==> src/rtl/bcd_scan_counter_pkg.sv <==
// Shared types, segment patterns and the seg7 decoder
// for the multi-digit BCD scan counter.
package bcd_scan_counter_pkg;

  typedef logic [3:0] bcd_t;
  typedef logic [6:0] seg_t;

  localparam int DEFAULT_MAX_COUNT = 10_000_000;

  localparam seg_t SEG_BLANK = 7'b000_0000;

  // {g,f,e,d,c,b,a}, active-high
  localparam seg_t SEG_DIGIT [10] = '{
    7'b011_1111,
    7'b000_0110,
    7'b101_1011,
    7'b100_1111,
    7'b110_0110,
    7'b110_1101,
    7'b111_1101,
    7'b000_0111,
    7'b111_1111,
    7'b110_1111
  };

  function automatic seg_t seg7(bcd_t d);
    if (d > 4'd9) return SEG_BLANK;
    return SEG_DIGIT[d];
  endfunction

endpackage

==> src/rtl/bcd_scan_counter_if.sv <==
// Control and display bundle of the BCD scan counter.
// master = board/test side, slave = counter.
interface bcd_scan_counter_if #(
  parameter int DIGITS = 4
);
  logic [7:0]          cmp_in;
  logic                run;
  logic                up_down;
  logic                load;
  logic [4*DIGITS-1:0] load_val;
  logic [4*DIGITS-1:0] bcd_out;
  logic                tick;
  logic                wrap;
  logic [6:0]          seg;
  logic [DIGITS-1:0]   digit_sel;
  logic [7:0]          pre_lsb;

  modport master (
    output cmp_in, run, up_down,
    output load, load_val,
    input  bcd_out, tick, wrap,
    input  seg, digit_sel, pre_lsb
  );

  modport slave (
    input  cmp_in, run, up_down,
    input  load, load_val,
    output bcd_out, tick, wrap,
    output seg, digit_sel, pre_lsb
  );
endinterface

==> src/rtl/bcd_digit_cell.sv <==
// One BCD nibble with load, increment and decrement;
// carry/borrow ripple to the next cell.
module bcd_digit_cell
  import bcd_scan_counter_pkg::*;
(
  input  logic clk,
  input  logic reset,
  input  logic inc,
  input  logic dec,
  input  logic load,
  input  bcd_t d,
  output bcd_t q,
  output logic carry_out,
  output logic borrow_out
);

  bcd_t q_q, q_d;

  always_comb begin
    q_d = q_q;
    if (load) begin
      q_d = (d > 4'd9) ? 4'd0 : d;
    end else if (inc) begin
      q_d = (q_q == 4'd9) ? 4'd0 : q_q + 4'd1;
    end else if (dec) begin
      q_d = (q_q == 4'd0) ? 4'd9 : q_q - 4'd1;
    end
  end

  always_ff @(posedge clk) begin
    if (reset) q_q <= 4'd0;
    else       q_q <= q_d;
  end

  assign q          = q_q;
  assign carry_out  = inc && (q_q == 4'd9);
  assign borrow_out = dec && (q_q == 4'd0);

endmodule

==> src/rtl/bcd_scan_counter.sv <==
// Prescaled up/down BCD counter with load/pause and a
// time-multiplexed 7-segment digit scan.
module bcd_scan_counter
  import bcd_scan_counter_pkg::*;
#(
  parameter int DIGITS     = 4,
  parameter int PRESCALE_W = 24,
  parameter int MAX_COUNT  = DEFAULT_MAX_COUNT,
  parameter int SCAN_DIV   = 1024
) (
  input  logic clk,
  input  logic reset,
  bcd_scan_counter_if.slave bus
);

  localparam int SCAN_W = $clog2(SCAN_DIV);
  localparam int IDX_W  = (DIGITS > 1) ? $clog2(DIGITS) : 1;

  logic [PRESCALE_W-1:0] cnt_q, cnt_d, cmp_val;
  logic                  tick_q, tick_d;
  logic                  wrap_q, wrap_d;
  logic [SCAN_W-1:0]     scan_q, scan_d;
  logic [DIGITS-1:0]     sel_q, sel_d;
  logic [IDX_W-1:0]      idx_q, idx_d;

  logic                  term;
  logic                  adv;
  logic [DIGITS:0]       cin, bin;
  logic [4*DIGITS-1:0]   bcd;

  always_comb begin
    cmp_val = (bus.cmp_in == 8'd0)
      ? PRESCALE_W'(MAX_COUNT)
      : PRESCALE_W'({bus.cmp_in, 10'b0});
  end

  // >= so lowering cmp_in mid-count fires at once
  assign term = bus.run && (cnt_q >= cmp_val);
  assign adv  = term && !bus.load;

  assign cin[0] = adv && bus.up_down;
  assign bin[0] = adv && !bus.up_down;

  for (genvar i = 0; i < DIGITS; i++) begin : g_dig
    bcd_digit_cell u_cell (
      .clk        (clk),
      .reset      (reset),
      .inc        (cin[i]),
      .dec        (bin[i]),
      .load       (bus.load),
      .d          (bus.load_val[4*i +: 4]),
      .q          (bcd[4*i +: 4]),
      .carry_out  (cin[i+1]),
      .borrow_out (bin[i+1])
    );
  end

  always_comb begin
    cnt_d  = cnt_q;
    tick_d = 1'b0;
    wrap_d = 1'b0;
    if (bus.load) begin
      cnt_d = '0;
    end else if (term) begin
      cnt_d  = '0;
      tick_d = 1'b1;
      wrap_d = cin[DIGITS] | bin[DIGITS];
    end else if (bus.run) begin
      cnt_d = cnt_q + PRESCALE_W'(1);
    end
  end

  always_comb begin
    scan_d = scan_q + SCAN_W'(1);
    sel_d  = sel_q;
    idx_d  = idx_q;
    if (scan_q == SCAN_W'(SCAN_DIV - 1)) begin
      scan_d = '0;
      sel_d  = (sel_q << 1) | (sel_q >> (DIGITS - 1));
      idx_d  = (idx_q == IDX_W'(DIGITS - 1))
        ? '0 : idx_q + IDX_W'(1);
    end
  end

  always_ff @(posedge clk) begin
    if (reset) begin
      cnt_q  <= '0;
      tick_q <= 1'b0;
      wrap_q <= 1'b0;
      scan_q <= '0;
      sel_q  <= DIGITS'(1);
      idx_q  <= '0;
    end else begin
      cnt_q  <= cnt_d;
      tick_q <= tick_d;
      wrap_q <= wrap_d;
      scan_q <= scan_d;
      sel_q  <= sel_d;
      idx_q  <= idx_d;
    end
  end

  assign bus.bcd_out   = bcd;
  assign bus.tick      = tick_q;
  assign bus.wrap      = wrap_q;
  assign bus.digit_sel = sel_q;
  assign bus.pre_lsb   = cnt_q[7:0];
  assign bus.seg       = seg7(bcd[4*idx_q +: 4]);

endmodule
==> src/flat_wrapper.sv <==
// flat-port wrapper written by rule: the top's interface ports become plain ports
module bcd_scan_counter_flat import bcd_scan_counter_pkg::*;
#(
  parameter int DIGITS     = 4,
  parameter int PRESCALE_W = 24,
  parameter int MAX_COUNT  = DEFAULT_MAX_COUNT,
  parameter int SCAN_DIV   = 1024
)
  (clk, reset, bus_cmp_in, bus_run, bus_up_down, bus_load, bus_load_val, bus_bcd_out, bus_tick, bus_wrap, bus_seg, bus_digit_sel, bus_pre_lsb);
  bcd_scan_counter_if #(.DIGITS(DIGITS)) bus_i ();
  input  logic clk;
  input  logic reset;
  input wire logic [$bits(bus_i.cmp_in)-1:0] bus_cmp_in;
  input wire logic [$bits(bus_i.run)-1:0] bus_run;
  input wire logic [$bits(bus_i.up_down)-1:0] bus_up_down;
  input wire logic [$bits(bus_i.load)-1:0] bus_load;
  input wire logic [$bits(bus_i.load_val)-1:0] bus_load_val;
  output wire logic [$bits(bus_i.bcd_out)-1:0] bus_bcd_out;
  output wire logic [$bits(bus_i.tick)-1:0] bus_tick;
  output wire logic [$bits(bus_i.wrap)-1:0] bus_wrap;
  output wire logic [$bits(bus_i.seg)-1:0] bus_seg;
  output wire logic [$bits(bus_i.digit_sel)-1:0] bus_digit_sel;
  output wire logic [$bits(bus_i.pre_lsb)-1:0] bus_pre_lsb;
  assign bus_i.cmp_in = bus_cmp_in;
  assign bus_i.run = bus_run;
  assign bus_i.up_down = bus_up_down;
  assign bus_i.load = bus_load;
  assign bus_i.load_val = bus_load_val;
  assign bus_bcd_out = bus_i.bcd_out;
  assign bus_tick = bus_i.tick;
  assign bus_wrap = bus_i.wrap;
  assign bus_seg = bus_i.seg;
  assign bus_digit_sel = bus_i.digit_sel;
  assign bus_pre_lsb = bus_i.pre_lsb;
  bcd_scan_counter #(.DIGITS(DIGITS), .PRESCALE_W(PRESCALE_W), .MAX_COUNT(MAX_COUNT), .SCAN_DIV(SCAN_DIV)) u_core (.clk(clk), .reset(reset), .bus(bus_i));
endmodule
==> config.mk <==
export PLATFORM = ihp-sg13g2
export DESIGN_NAME = bcd_scan_counter_flat
export DESIGN_NICKNAME = d
export VERILOG_FILES = /design/src/rtl/bcd_scan_counter_pkg.sv /design/src/rtl/bcd_scan_counter_if.sv /design/src/rtl/bcd_digit_cell.sv /design/src/rtl/bcd_scan_counter.sv /design/src/flat_wrapper.sv
export SDC_FILE = /design/constraint.sdc
export NUM_CORES = 1
export LEC_CHECK = 0
export ABC_AREA = 1
export BUFFER_PORTS_ARGS = -buffer_cell sg13g2_buf_2
export CORE_MARGIN = 17
export CORE_UTILIZATION = 47
export DETAILED_ROUTE_END_ITERATION = 12
export PLACE_DENSITY_LB_ADDON = 0.25
export SLEW_MARGIN = 40
export SYNTH_ARGS = -nofsm -noshare
export SYNTH_HDL_FRONTEND = slang
export SYNTH_SLANG_ARGS = --single-unit
==> constraint.sdc <==
create_clock -name clk -period 5 [get_ports clk]
set_input_delay 0.25 -clock clk [delete_from_list [all_inputs] [get_ports clk]]
set_output_delay 0.25 -clock clk [all_outputs]
set_load 0.005 [all_outputs]
=== Word-level counts from Yosys, hierarchy flattened ===
Memories as Yosys holds them, arrays and structs flattened.
Index checks and enable logic that the tools add are counted.

* Register bits after elaboration: 58
* Memory bits (read-only): 112
* Input bits: 29
* Output and inout port bits: 37
* Word-level logic and storage cells: 99
* Memories: 1

{| class="wikitable"
|+ Memories
! memory !! depth !! bits a word !! read ports !! clocked after memory_dff !! write ports !! line !! RTL
|-
| (name not given) || 16 || 7 || 1 || 0 || 0 || bcd_scan_counter_pkg.sv:28 || <nowiki>return SEG_DIGIT[d];</nowiki>
|}

* Add/subtract/negate cells: 11
* Magnitude comparators: 7
* Eq/ne operators: 6
* Shift operators: 1
* Muxes and demuxes: 32
* Bitwise logic cells: 4
* Reductions and logical operators: 27

{| class="wikitable"
|+ Operators by type and width
! cell !! number
|-
| $mux W4 || 24
|-
| $mux W7 || 4
|-
| $add A24 B1 Y24 const B || 1
|-
| $ge A24 B24 Y1 || 1
|-
| $mux W24 || 1
|-
| $gt A4 B4 Y1 const B || 5
|-
| $add A4 B1 Y4 const B || 4
|-
| $eq A4 B4 Y1 const B || 4
|-
| $logic_not A4 Y1 || 4
|-
| $shiftx A16 B5 Y4 || 1
|-
| $sub A4 B1 Y4 const B || 4
|-
| $logic_and A1 B1 Y1 || 12
|-
| $reduce_bool A3 Y1 || 4
|-
| $add A10 B1 Y10 const B || 1
|-
| $eq A10 B10 Y1 const B || 1
|-
| $logic_not A8 Y1 || 1
|-
| $reduce_or A3 Y1 || 2
|-
| $ge A5 B5 Y1 const B || 1
|-
| $not A4 Y5 || 1
|-
| $or A4 B1 Y4 || 1
|-
| $reduce_or A2 Y1 || 2
|-
| $add A2 B1 Y2 const B || 1
|-
| $eq A2 B2 Y1 const B || 1
|-
| $logic_not A1 Y1 || 2
|-
| 4 further kinds || 5
|}

=== Logic depth before layout (Yosys ltp) ===
Gate-level depths: netlist of run 1.

* Depth after elaboration: 12
* Mapped depth: 26
* Gate-level depth less buffers: 25

=== Hierarchy ===
From an unflattened synthesis of run 1, not the netlist that was laid out.

* Cells, all modules: 595
* Area total of the unflattened synthesis: 7241.1 sq um

{| class="wikitable"
|+ Modules (own cells, without submodules)
! module !! instances !! cells an instance !! area an instance (sq um) !! sequential area each (sq um)
|-
| bcd_scan_counter || 1 || 335 || 4398.0 || 2057.5
|-
| bcd_digit_cell at u_core.g_dig[1].u_cell ... || 3 || 65 || 707.6 || 196.0
|-
| bcd_digit_cell at u_core.g_dig[0].u_cell || 1 || 65 || 720.3 || 196.0
|}

=== Worst setup path after synthesis of run 1 ===
No wires, ideal clock.

* Path kind: input to register
* Start: in bus_run
* End: reg u_core.cnt_q[23]
* Setup time: 120 ps
* Arrival: 1895 ps
* Required time: 4880 ps
* Slack: 2985 ps
* Stages: 25
* Buffers on the path: 0
* Cell sequence: nand2_2 -> inv_2 -> nand2_2 -> nor2b_2 -> nand2_2 -> nor2b_2 -> nand2_2 -> nor2b_2 -> nand2_2 -> nor2b_2 -> nand2_2 -> nor2_2 -> nand2_2 -> nor2b_2 -> nand2_2 -> nor2_2 -> nand2_2 -> nor2_2 -> nand2_2 -> nor2b_2 -> nand3_1 -> nor2b_2 -> nand2_2 -> xnor2_1 -> nor2_2

{| class="wikitable"
|+ RTL lines
! item !! line !! RTL
|-
| start: declaration || flat_wrapper.sv:14 || <nowiki>input wire logic [$bits(bus_i.run)-1:0] bus_run;</nowiki>
|-
| end signal: assignment || bcd_scan_counter.sv:94 || <nowiki>cnt_q <= cnt_d;</nowiki>
|-
| end: declaration || bcd_scan_counter.sv:19 || <nowiki>logic [PRESCALE_W-1:0] cnt_q, cnt_d, cmp_val;</nowiki>
|}

=== Worst setup path in the final report of run 1 ===
* Start: reg u_core.cnt_q[0]
* End: reg u_core.cnt_q[23]

* Word-level cells in the longest chain between the ends: 3
* Elaborated cells between the ends (all ways): 4
* Those cells by class: add/sub: 1; order compare: 1; reduce/logical: 2

{| class="wikitable"
|+ RTL lines
! item !! line !! RTL
|-
| $ge A24 B24 Y1 || bcd_scan_counter.sv:38 || <nowiki>assign term = bus.run && (cnt_q >= cmp_val);</nowiki>
|-
| $logic_and A1 B1 Y1 || bcd_scan_counter.sv:38 ||
|-
| $reduce_or A3 Y1 (no line) || -- ||
|}

Parallel ways exist; a longest one is shown, timed or not.
A chain may end at the register's enable or synchronous reset.

==> results of run 1 <==
==> per-layer routing <==
layer | up-vias | track usage (%)
Metal4 | 0 | 0.306
Metal5 | - | 0
Metal1 | 2002 | -
Metal3 | 122 | 12.4
Metal2 | 1583 | 19.2
==> layout by cell type, fill, tap and decap left out <==
cell,synthesis,routed
nor2_2,4,4
xnor2_1,5,5
nand2_1,65,65
nand3_1,17,17
o21ai_1,43,43
nor3_1,40,40
inv_1,80,86
nor2_1,101,101
a221oi_1,1,1
nor4_1,5,5
nor3_2,1,1
nor2b_1,11,11
nand3b_1,4,4
nand2_2,12,12
inv_2,1,1
buf_1,25,14
dfrbpq_1,58,58
nand4_1,4,4
and3_1,4,4
buf_2,1,65
a21oi_1,46,46
tiehi,1,58
nand2b_1,7,7
a22oi_1,5,5
buf_8,0,16
and2_1,1,1
buf_4,0,1
nor2b_2,7,7
==> cell usage after synthesis (5+ instances only) <==
cell      instances
nand2_2          12
nor2_1          101
nor2b_1          11
inv_1            80
o21ai_1          43
dfrbpq_1         58
nand2_1          65
nor3_1           40
nand2b_1          7
a22oi_1           5
buf_1            25
xnor2_1           5
nor4_1            5
nand3_1          17
a21oi_1          46
nor2b_2           7
==> worst paths after layout <==
kind | from | slack [ns] | endpoint | cells after the start
setup / recovery | u_core.cnt_q[0] | 2.75 | u_core.cnt_q[23] | 25
setup reg to reg | u_core.cnt_q[0] | 2.75 | u_core.cnt_q[23] | 25
hold / removal | reset | 0.11 | u_core.idx_q[1] | 2
hold reg to reg | u_core.scan_q[0] | 0.29 | u_core.scan_q[0] | 1
==> worst max-delay path: cells and delay by family (launching register included) <==
| kind | cells | cell delay [ns] |
|---|---|---|
| xor+xnor | 1 | 0.11 |
| buf+inv | 1 | 0.04 |
| flops | 1 | 0.20 |
| simple gates | 23 | 1.79 |
==> flip-flops by register name, summed over array words and instances, names as in the netlist <==
signal	flops
u_core.cnt_q	24
u_core.g_dig.u_cell.q	16
u_core.scan_q	10
u_core.idx_q	2
u_core.bus.digit_sel	4
u_core.bus.wrap	1
u_core.bus.tick	1
==> area by class of cell <==
cell class	count	area, sq um
fillers	826	5920
flip-flops and latches	58	2840
repair buffers	79	691
multi-input cells	383	3320
inverters	81	443
tie cells	58	421
clock buffers	17	392
clock inverters	6	32.7
==> logic make-up (layout without fill, tap and decap cells) <==
logic type	after synthesis	count (layout)	share of synthesized area [%]
buf+inv	107	183	9.31
xor+xnor	5	5	1.07
compound gates	95	95	12.9
other cells	1	58	0.107
simple gates	283	283	34.9
flops	58	58	41.8
==> power groups by stage <==
stage               Sequential, mW  Combinational [mW]  Clock, mW
finish                       0.650               0.100      0.385
global route                 0.651               0.114      0.416
CTS                          0.650              0.0998      0.394
detailed placement           0.656              0.0991          0
global placement             0.656              0.0966          0
floorplan                    0.652              0.0634          0
==> metrics.txt, run 1 <==
setup_tns=0 ns; Crit-path slowest cell=dfrbpq_1; # hold bufs at CTS=0; Routability Congestion=just over 0.5; cell count after placement=659; Slew Limit Fails=0; kind of critical path=register to register; total number of vias=3707; nets=707; #FFs+latches synth=58; Row Count=31; VDD IR max=between 1.5 and 2 mV; Seq pwr share=a little under three fifths; hold slack=~0.11 ns; fmax=about 440 MHz; Worst-path clk slew=0.03 ns; grt ovf=0; total power=1.14 mW; cell mode on critical path=nand2_2; Worst Path Arrival=between 2 and 2.5 ns; Avg Cell Area, Syn=around 12 sq um; clock skew=~0.0049 ns; pins over their fanout limit=1; total CTS buffers=17; core footprint=14100 sq um; final setup vio count=0; Starting Density=48.4%; CTS resizes=0; worst setup margin=approximately 2.8 ns; H-tree lvl count=4; RSZ-0062 raised after global routing=false; Seq/Total Area, Yosys=about two fifths; antenna violations before repair=0; dpl hpwl=10400 microns; Crit path largest cell delay=0.20 ns; tap cells=0; Metal3 wire len=approximately 5600 microns; Lkg Pwr=approximately 400 nW; CP Max Fanout=4; Worst-Margin Slew=0.363 ns; top cells by area, synth=dfrbpq_1 42%, nor2_1 11%, nand2_1 6.9%; chip height=around 150 microns; clock power share=approximately a third; drt first pass iters=4; Top Layer Used=Metal4; pre-CTS WS=~2.6 ns; Psw=about 0.21 mW; DRT Metal2 WL=between 6000 and 7000 microns; GRT Util Overall=slightly below 8%; switching portion of total power=18.6%; area of placed instances=7720 sq um; Int Power=a little over 0.9 mW; CTS Sinks=58; DR vias/cell=approximately 5.4; pwr dens=between 100 and 150 nW/um^2; die width=154 microns; vias in the first global route=~3700; CTS tree=built; required time of the critical path=between 5 and 6 ns; ANT cells=0; type of origin of the critical path=register; CTS root buffer=buf_4; DRC Markers=0; Final Cell Area=8140 sq um; first-pass GRT wire length=between 20000 and 25000 microns; Initial DRC Count=207; fin crit share=between 40 and 50%; Yosys top cell area share=about two fifths; max_cap viols=0; Rel. slew slack=between 80% and 90%; crit path capture type=register; Worst Hold Class=input port to register; Post-DRT Antenna Nets=0; min Tclk post-route=around 2.2 ns; Syn Inst Count=~550; Final Hold Viols=0; Synth Cell Area=6800 sq um; DR WL/cell=about 19 microns; DR WL Metal4=681 microns; Die Area=between 20000 and 25000 sq um; maximum clock path buffer count=2; library cells used by synthesis=26; YS warnings=1; synth-to-layout area growth=19.7%; # IOs=66; Routed WL=between 10000 and 15000 microns; status=complete, but fails checks; Final Non-Filler Cells=approximately 680; pin count of the biggest net entering global routing=17; cell taking the most area after synthesis=dfrbpq_1; Comb pwr share=around 9%; share of cells above drive strength 1=roughly 16%; Worst-Skew Late Latency=0.33 ns; final core occ=57.9%; failing checks=max-fanout violations; Port Buf Inserts=65; Synth Flop Type=dfrbpq_1; setup bufs post-CTS=0
(Power assumes the default switching activity.)
==> inputs of run 2 (changes only) <==
==> constraint.sdc (replaced) <==
create_clock -name clk -period 1.9 [get_ports clk]
set_input_delay 0.095 -clock clk [delete_from_list [all_inputs] [get_ports clk]]
set_output_delay 0.095 -clock clk [all_outputs]
set_load 0.005 [all_outputs]
==> metrics.txt, run 2 (synthesis gave the netlist of run 1 again) <==
Multi-input gate area=between 3000 and 4000 sq um; crit path capture type=register; Post-DRT Antenna Nets=0; Crit path largest cell delay=0.19 ns; cell mode on critical path=nand2_2; DRC Markers=0; Comb pwr share=9.1%; pin count of the biggest net entering global routing=17; failing checks=max-fanout violations, negative setup slack; type of origin of the critical path=register; clock skew=around 0.0066 ns; CTS root buffer=buf_4; Rel. slew slack=85.2%; max_cap viols=0; pwr dens=between 300 and 400 nW/um^2; nets=between 700 and 800; H-tree lvl count=4; GRT Util Overall=under 10%; setup_tns=-0.517 ns; VDD IR max=around 8.6 mV; Port Buf Inserts=65; share of cells above drive strength 1=between 10% and 20%; commonest non-fill, non-tap cells in the layout=98 x nor2_1, 83 x inv_1, 77 x buf_2; fmax=approximately 490 MHz; total CTS buffers=17; Worst Path Arrival=about 2.2 ns; kind of critical path=register to register; worst setup margin=-0.130 ns; register area=2850 sq um; Fillers=between 700 and 800; Routability Congestion=0.508; antenna violations before repair=0; fin crit share=107%; CP Buf/Inv Count=3; ANT cells=0; Worst Hold Class=input port to register; Starting Density=48.4%; Int Power=between 2 and 2.5 mW; Largest register FFs=24; Largest Register=u_core.cnt_q; DR vias/cell=between 5 and 6; drt first pass iters=4; CP Max Fanout=2; pins over their fanout limit=1; Worst path top cell family by delay=simple AND/OR/NAND/NOR gates; # IOs=66; Worst-path clk slew=roughly 0.03 ns; pre-CTS WS=-0.0385 ns; min Tclk post-route=between 2 and 2.5 ns; Row Count=31; RSZ-0062 raised after global routing=true; CTS tree=built; tap cells=0; Seq pwr share=a little under three fifths; Routed WL=around 14000 microns; grt ovf=0; Initial DRC Count=231; Final Hold Viols=0; Worst-Skew Late Latency=0.33 ns; cell count after placement=just under 700; Slew Limit Fails=0; Die Area=~24000 sq um; final core occ=between 60 and 70%; chip height=about 150 microns; DR WL/cell=between 15 and 20 microns; final setup vio count=5; Worst-Margin Slew=about 0.37 ns; first-pass GRT wire length=roughly 23000 microns; Final Non-Filler Cells=750; total number of vias=about 4000; core footprint=14100 sq um; die width=approximately 150 microns; maximum clock path buffer count=2; synth-to-layout area growth=28.8%; status=complete, but fails checks; switching portion of total power=18.7%; CTS Sinks=58; commonest non-fill, non-tap cell in the layout=nor2_1; required time of the critical path=2.10 ns; Psw=between 0.5 and 0.6 mW; Crit-path slowest cell=dfrbpq_2; Lkg Pwr=~370 nW; vias in the first global route=3908; dpl hpwl=about 11000 microns; clock power share=approximately a third
==> run 2: final cells by class <==
cell class / count / share of cell area (%)
clock buffers: 17 / 4.47
clock inverters: 6 / 0.373
inverters: 81 / 5.11
multi-input cells: 383 / 38.6
flip-flops and latches: 58 / 32.5
tie cells: 58 / 4.80
repair buffers: 147 / 14.2
==> run 2: path summary, 6_finish.rpt <==
path / start / to / slack, ns / cells after the start
min reg2reg: u_core.scan_q[0] / u_core.scan_q[0] / 0.26 / 1
min: bus_load_val[8] / u_core.g_dig[2].u_cell.q[0] / 0.03 / 4
max reg2reg: u_core.cnt_q[0] / u_core.cnt_q[22] / -0.13 / 26
max: u_core.cnt_q[0] / u_core.cnt_q[22] / -0.13 / 26
==> run 2: stage by stage <==
step / power [mW] / area [sq um] / hold WS [ns]
floorplan: 1.88 / 7220 / 0.154
global placement: 1.98 / 7900 / 0.258
detailed placement: 1.99 / 7900 / 0.257
CTS: 3.01 / 8610 / 0.0192
global route: 3.13 / 8770 / 0.0152
finish: 3.00 / 8770 / 0.0297
==> run 2: layer usage <==
| metal | global-route usage (%) | wire length, microns |
|---|---|---|
| Metal2 | 20.6 | 7470 |
| Metal3 | 12.9 | 6010 |
| Metal4 | 0.229 | 511 |
| Metal5 | 0 | 0 |
==> run 2: what timing repair did <==
item	4_1_cts	5_1_grt
hold buffers	2	0
pin swaps	0	8
endpoints found under the setup margin	4	25
gates resized for setup	1	29
hold endpoints to repair	4	0
setup buffers	35	17
==> run 2: worst reg2reg max path: cells and delay by family, from the launching register on <==
family	cells	stage delay, ns
AOI/OAI and AO/OA	1	0.06
buffers and inverters	3	0.21
DFF	1	0.19
and+or+nand+nor	22	1.43
==> run 2: power by group through the flow <==
stage | Clock [mW] | Combinational (mW) | Sequential (mW)
2_1_floorplan | 0 | 0.167 | 1.72
3_3_place_gp | 0 | 0.257 | 1.73
3_5_place_dp | 0 | 0.263 | 1.73
4_1_cts | 1.03 | 0.268 | 1.71
5_1_grt | 1.10 | 0.310 | 1.71
6_report | 1.02 | 0.273 | 1.71
==> inputs of run 3 (changes only) <==
--- a/config.mk
+++ b/config.mk
@@ -7,11 +7,13 @@
 export LEC_CHECK = 0
 export ABC_AREA = 1
 export BUFFER_PORTS_ARGS = -buffer_cell sg13g2_buf_2
+export CELL_PAD_IN_SITES_DETAIL_PLACEMENT = 1
+export CELL_PAD_IN_SITES_GLOBAL_PLACEMENT = 1
 export CORE_MARGIN = 17
-export CORE_UTILIZATION = 47
+export CORE_UTILIZATION = 39
 export DETAILED_ROUTE_END_ITERATION = 12
 export PLACE_DENSITY_LB_ADDON = 0.25
-export SLEW_MARGIN = 40
+export SLEW_MARGIN = 25
 export SYNTH_ARGS = -nofsm -noshare
 export SYNTH_HDL_FRONTEND = slang
 export SYNTH_SLANG_ARGS = --single-unit
==> metrics.txt, run 3 (synthesis gave the netlist of run 1 again) <==
R2R Path End=u_core.cnt_q[23]; hold path depth=3; Final Hold Viols=0; failing checks=max-fanout violations, negative setup slack; # IOs=66; pre-CTS WS=-0.0514 ns; Worst-path clk slew=roughly 0.030 ns; CP Max Fanout=2; min-delay src=bus_load_val[1]; die width=166 microns; type of origin of the critical path=register; Worst Path Arrival=between 2 and 2.5 ns; Worst-Margin Slew=~0.39 ns; DR WL/cell=22.3 microns; DRT Metal2 WL=around 10000 microns; maximum clock path buffer count=2; commonest non-fill, non-tap cells in the layout=94 x nor2_1, 83 x inv_1, 81 x buf_1; Starting Density=around 40%; core footprint=between 15000 and 20000 sq um; Final Cell Area=approximately 9000 sq um; Post-DRT Antenna Nets=0; vias in the first global route=4245; max_cap viols=0; required time of the critical path=between 2 and 2.5 ns; Routability Congestion=0.500; Top Layer Used=Metal4; VDD IR max=around 17 mV; grt ovf=0; Largest Register=u_core.cnt_q; GRT Util Overall=under 10%; Hold EP=u_core.g_dig[0].u_cell.q[1]; nets=between 700 and 800; tap cells=0; commonest non-fill, non-tap cell in the layout=nor2_1; final setup vio count=5; Row Count=34; total CTS buffers=17; reg2reg path depth=25; area of placed instances=approximately 7900 sq um; Routed WL=around 17000 microns; ANT cells=0; fmax=approximately 470 MHz; setup_tns=-0.841 ns; clock skew=about 0.0052 ns; Die Area=27600 sq um; fin crit share=111%; DR WL Metal4=about 290 microns; CTS tree=built; Fillers=1297; CTS Sinks=58; H-tree lvl count=4; min Tclk post-route=between 2 and 2.5 ns; kind of critical path=register to register; pin count of the biggest net entering global routing=17; pins over their fanout limit=1; total power=roughly 3.0 mW; share of cells above drive strength 1=approximately 20%; CTS root buffer=buf_4; antenna violations before repair=0; worst reg2reg path startpoint=u_core.cnt_q[0]; Multi-input gate area=roughly 3400 sq um; final core occ=between 50% and 60%; Initial DRC Count=approximately 190; Worst Hold Class=input port to register; DRC Markers=0; Lkg Pwr=451 nW; pwr dens=338 nW/um^2; register area=between 2000 and 3000 sq um; chip height=around 170 microns; Rel. slew slack=~85%; status=complete, but fails checks; first-pass GRT wire length=about 27000 microns; Worst-Skew Late Latency=roughly 0.33 ns; dpl hpwl=12100 microns; synth-to-layout area growth=31.7%; Slew Limit Fails=0; Largest register FFs=24; DR vias/cell=around 5.4; Port Buf Inserts=65; Metal3 wire len=between 6000 and 7000 microns; crit path capture type=register; total number of vias=about 4100; R2R setup slack=-0.21 ns; worst setup margin=-0.211 ns; RSZ-0062 raised after global routing=true; drt first pass iters=4
[run 3: changes by cell type in the layout (fill, tap and decap cells not counted), sizes merged]
cell,previous run,this run
buf,162,178
dlygate4sd3,2,1
[run 3: per-layer routing]
metal / track usage, % / vias to the layer above
Metal1: - / 2175
Metal2: 22.8 / 1886
Metal3: 12.1 / 54
Metal4: 0.0493 / 0
Metal5: 0 / -
[run 3: worst max-delay path by stage]
stage / slack (ns) / startpoint / to
floorplan: -0.05 / u_core.cnt_q[0] / u_core.cnt_q[23]
global placement: -0.02 / bus_cmp_in[4] / u_core.cnt_q[11]
detailed placement: -0.05 / bus_cmp_in[4] / u_core.g_dig[3].u_cell.q[3]
CTS: -0.07 / u_core.cnt_q[0] / u_core.cnt_q[23]
global route: -0.39 / u_core.cnt_q[0] / u_core.cnt_q[23]
finish: -0.21 / u_core.cnt_q[0] / u_core.cnt_q[23]
[run 3: cell type report]
cell class,count,share of cell area [%]
clock inverter,6,0.365
inverter,81,5.04
multi-input combinational,383,38.3
clock buffer,17,4.38
timing repair buffer,162,15.4
sequential,58,31.8
tie,58,4.70
[run 3: critical path: stages, from the launching register on]
cell	delay, ns
dfrbpq_2	0.19
nand2_2	0.05
inv_2	0.03
nand2_2	0.05
nor2b_2	0.07
nand2_2	0.07
nor2b_2	0.07
nand2_2	0.07
nor2b_2	0.12
nand2_2	0.10
nor2b_2	0.08
nand2_2	0.06
nor2_2	0.07
nand2_2	0.06
nor2b_2	0.07
nand2_2	0.06
nor2_2	0.07
nand2_2	0.06
nor2_2	0.06
nand2_2	0.06
nor2b_2	0.06
nand3_1	0.14
nor2b_2	0.10
nand2_2	0.07
xnor2_1	0.11
nor2_2	0.05
[run 3: power by group]
group          internal (mW)  switching, mW
registers               1.68         0.0273
logic                  0.111          0.172
clock network          0.643          0.388
total                   2.44          0.587
[run 3: timing repair]
| item | in CTS | in global routing |
|---|---|---|
| endpoints found under the hold margin | 3 | 0 |
| hold buffers | 1 | 0 |
| resized for setup | 2 | 46 |
| setup buffers | 44 | 20 |
| endpoints found under the setup margin | 2 | 43 |
| pin swaps | 3 | 17 |
[run 3: per-stage QoR]
step	hold slack, ns	cells
floorplan	0.154	606
global placement	0.256	689
detailed placement	0.258	689
CTS	0.0140	757
global route	0.00437	765
finish	0.0274	765
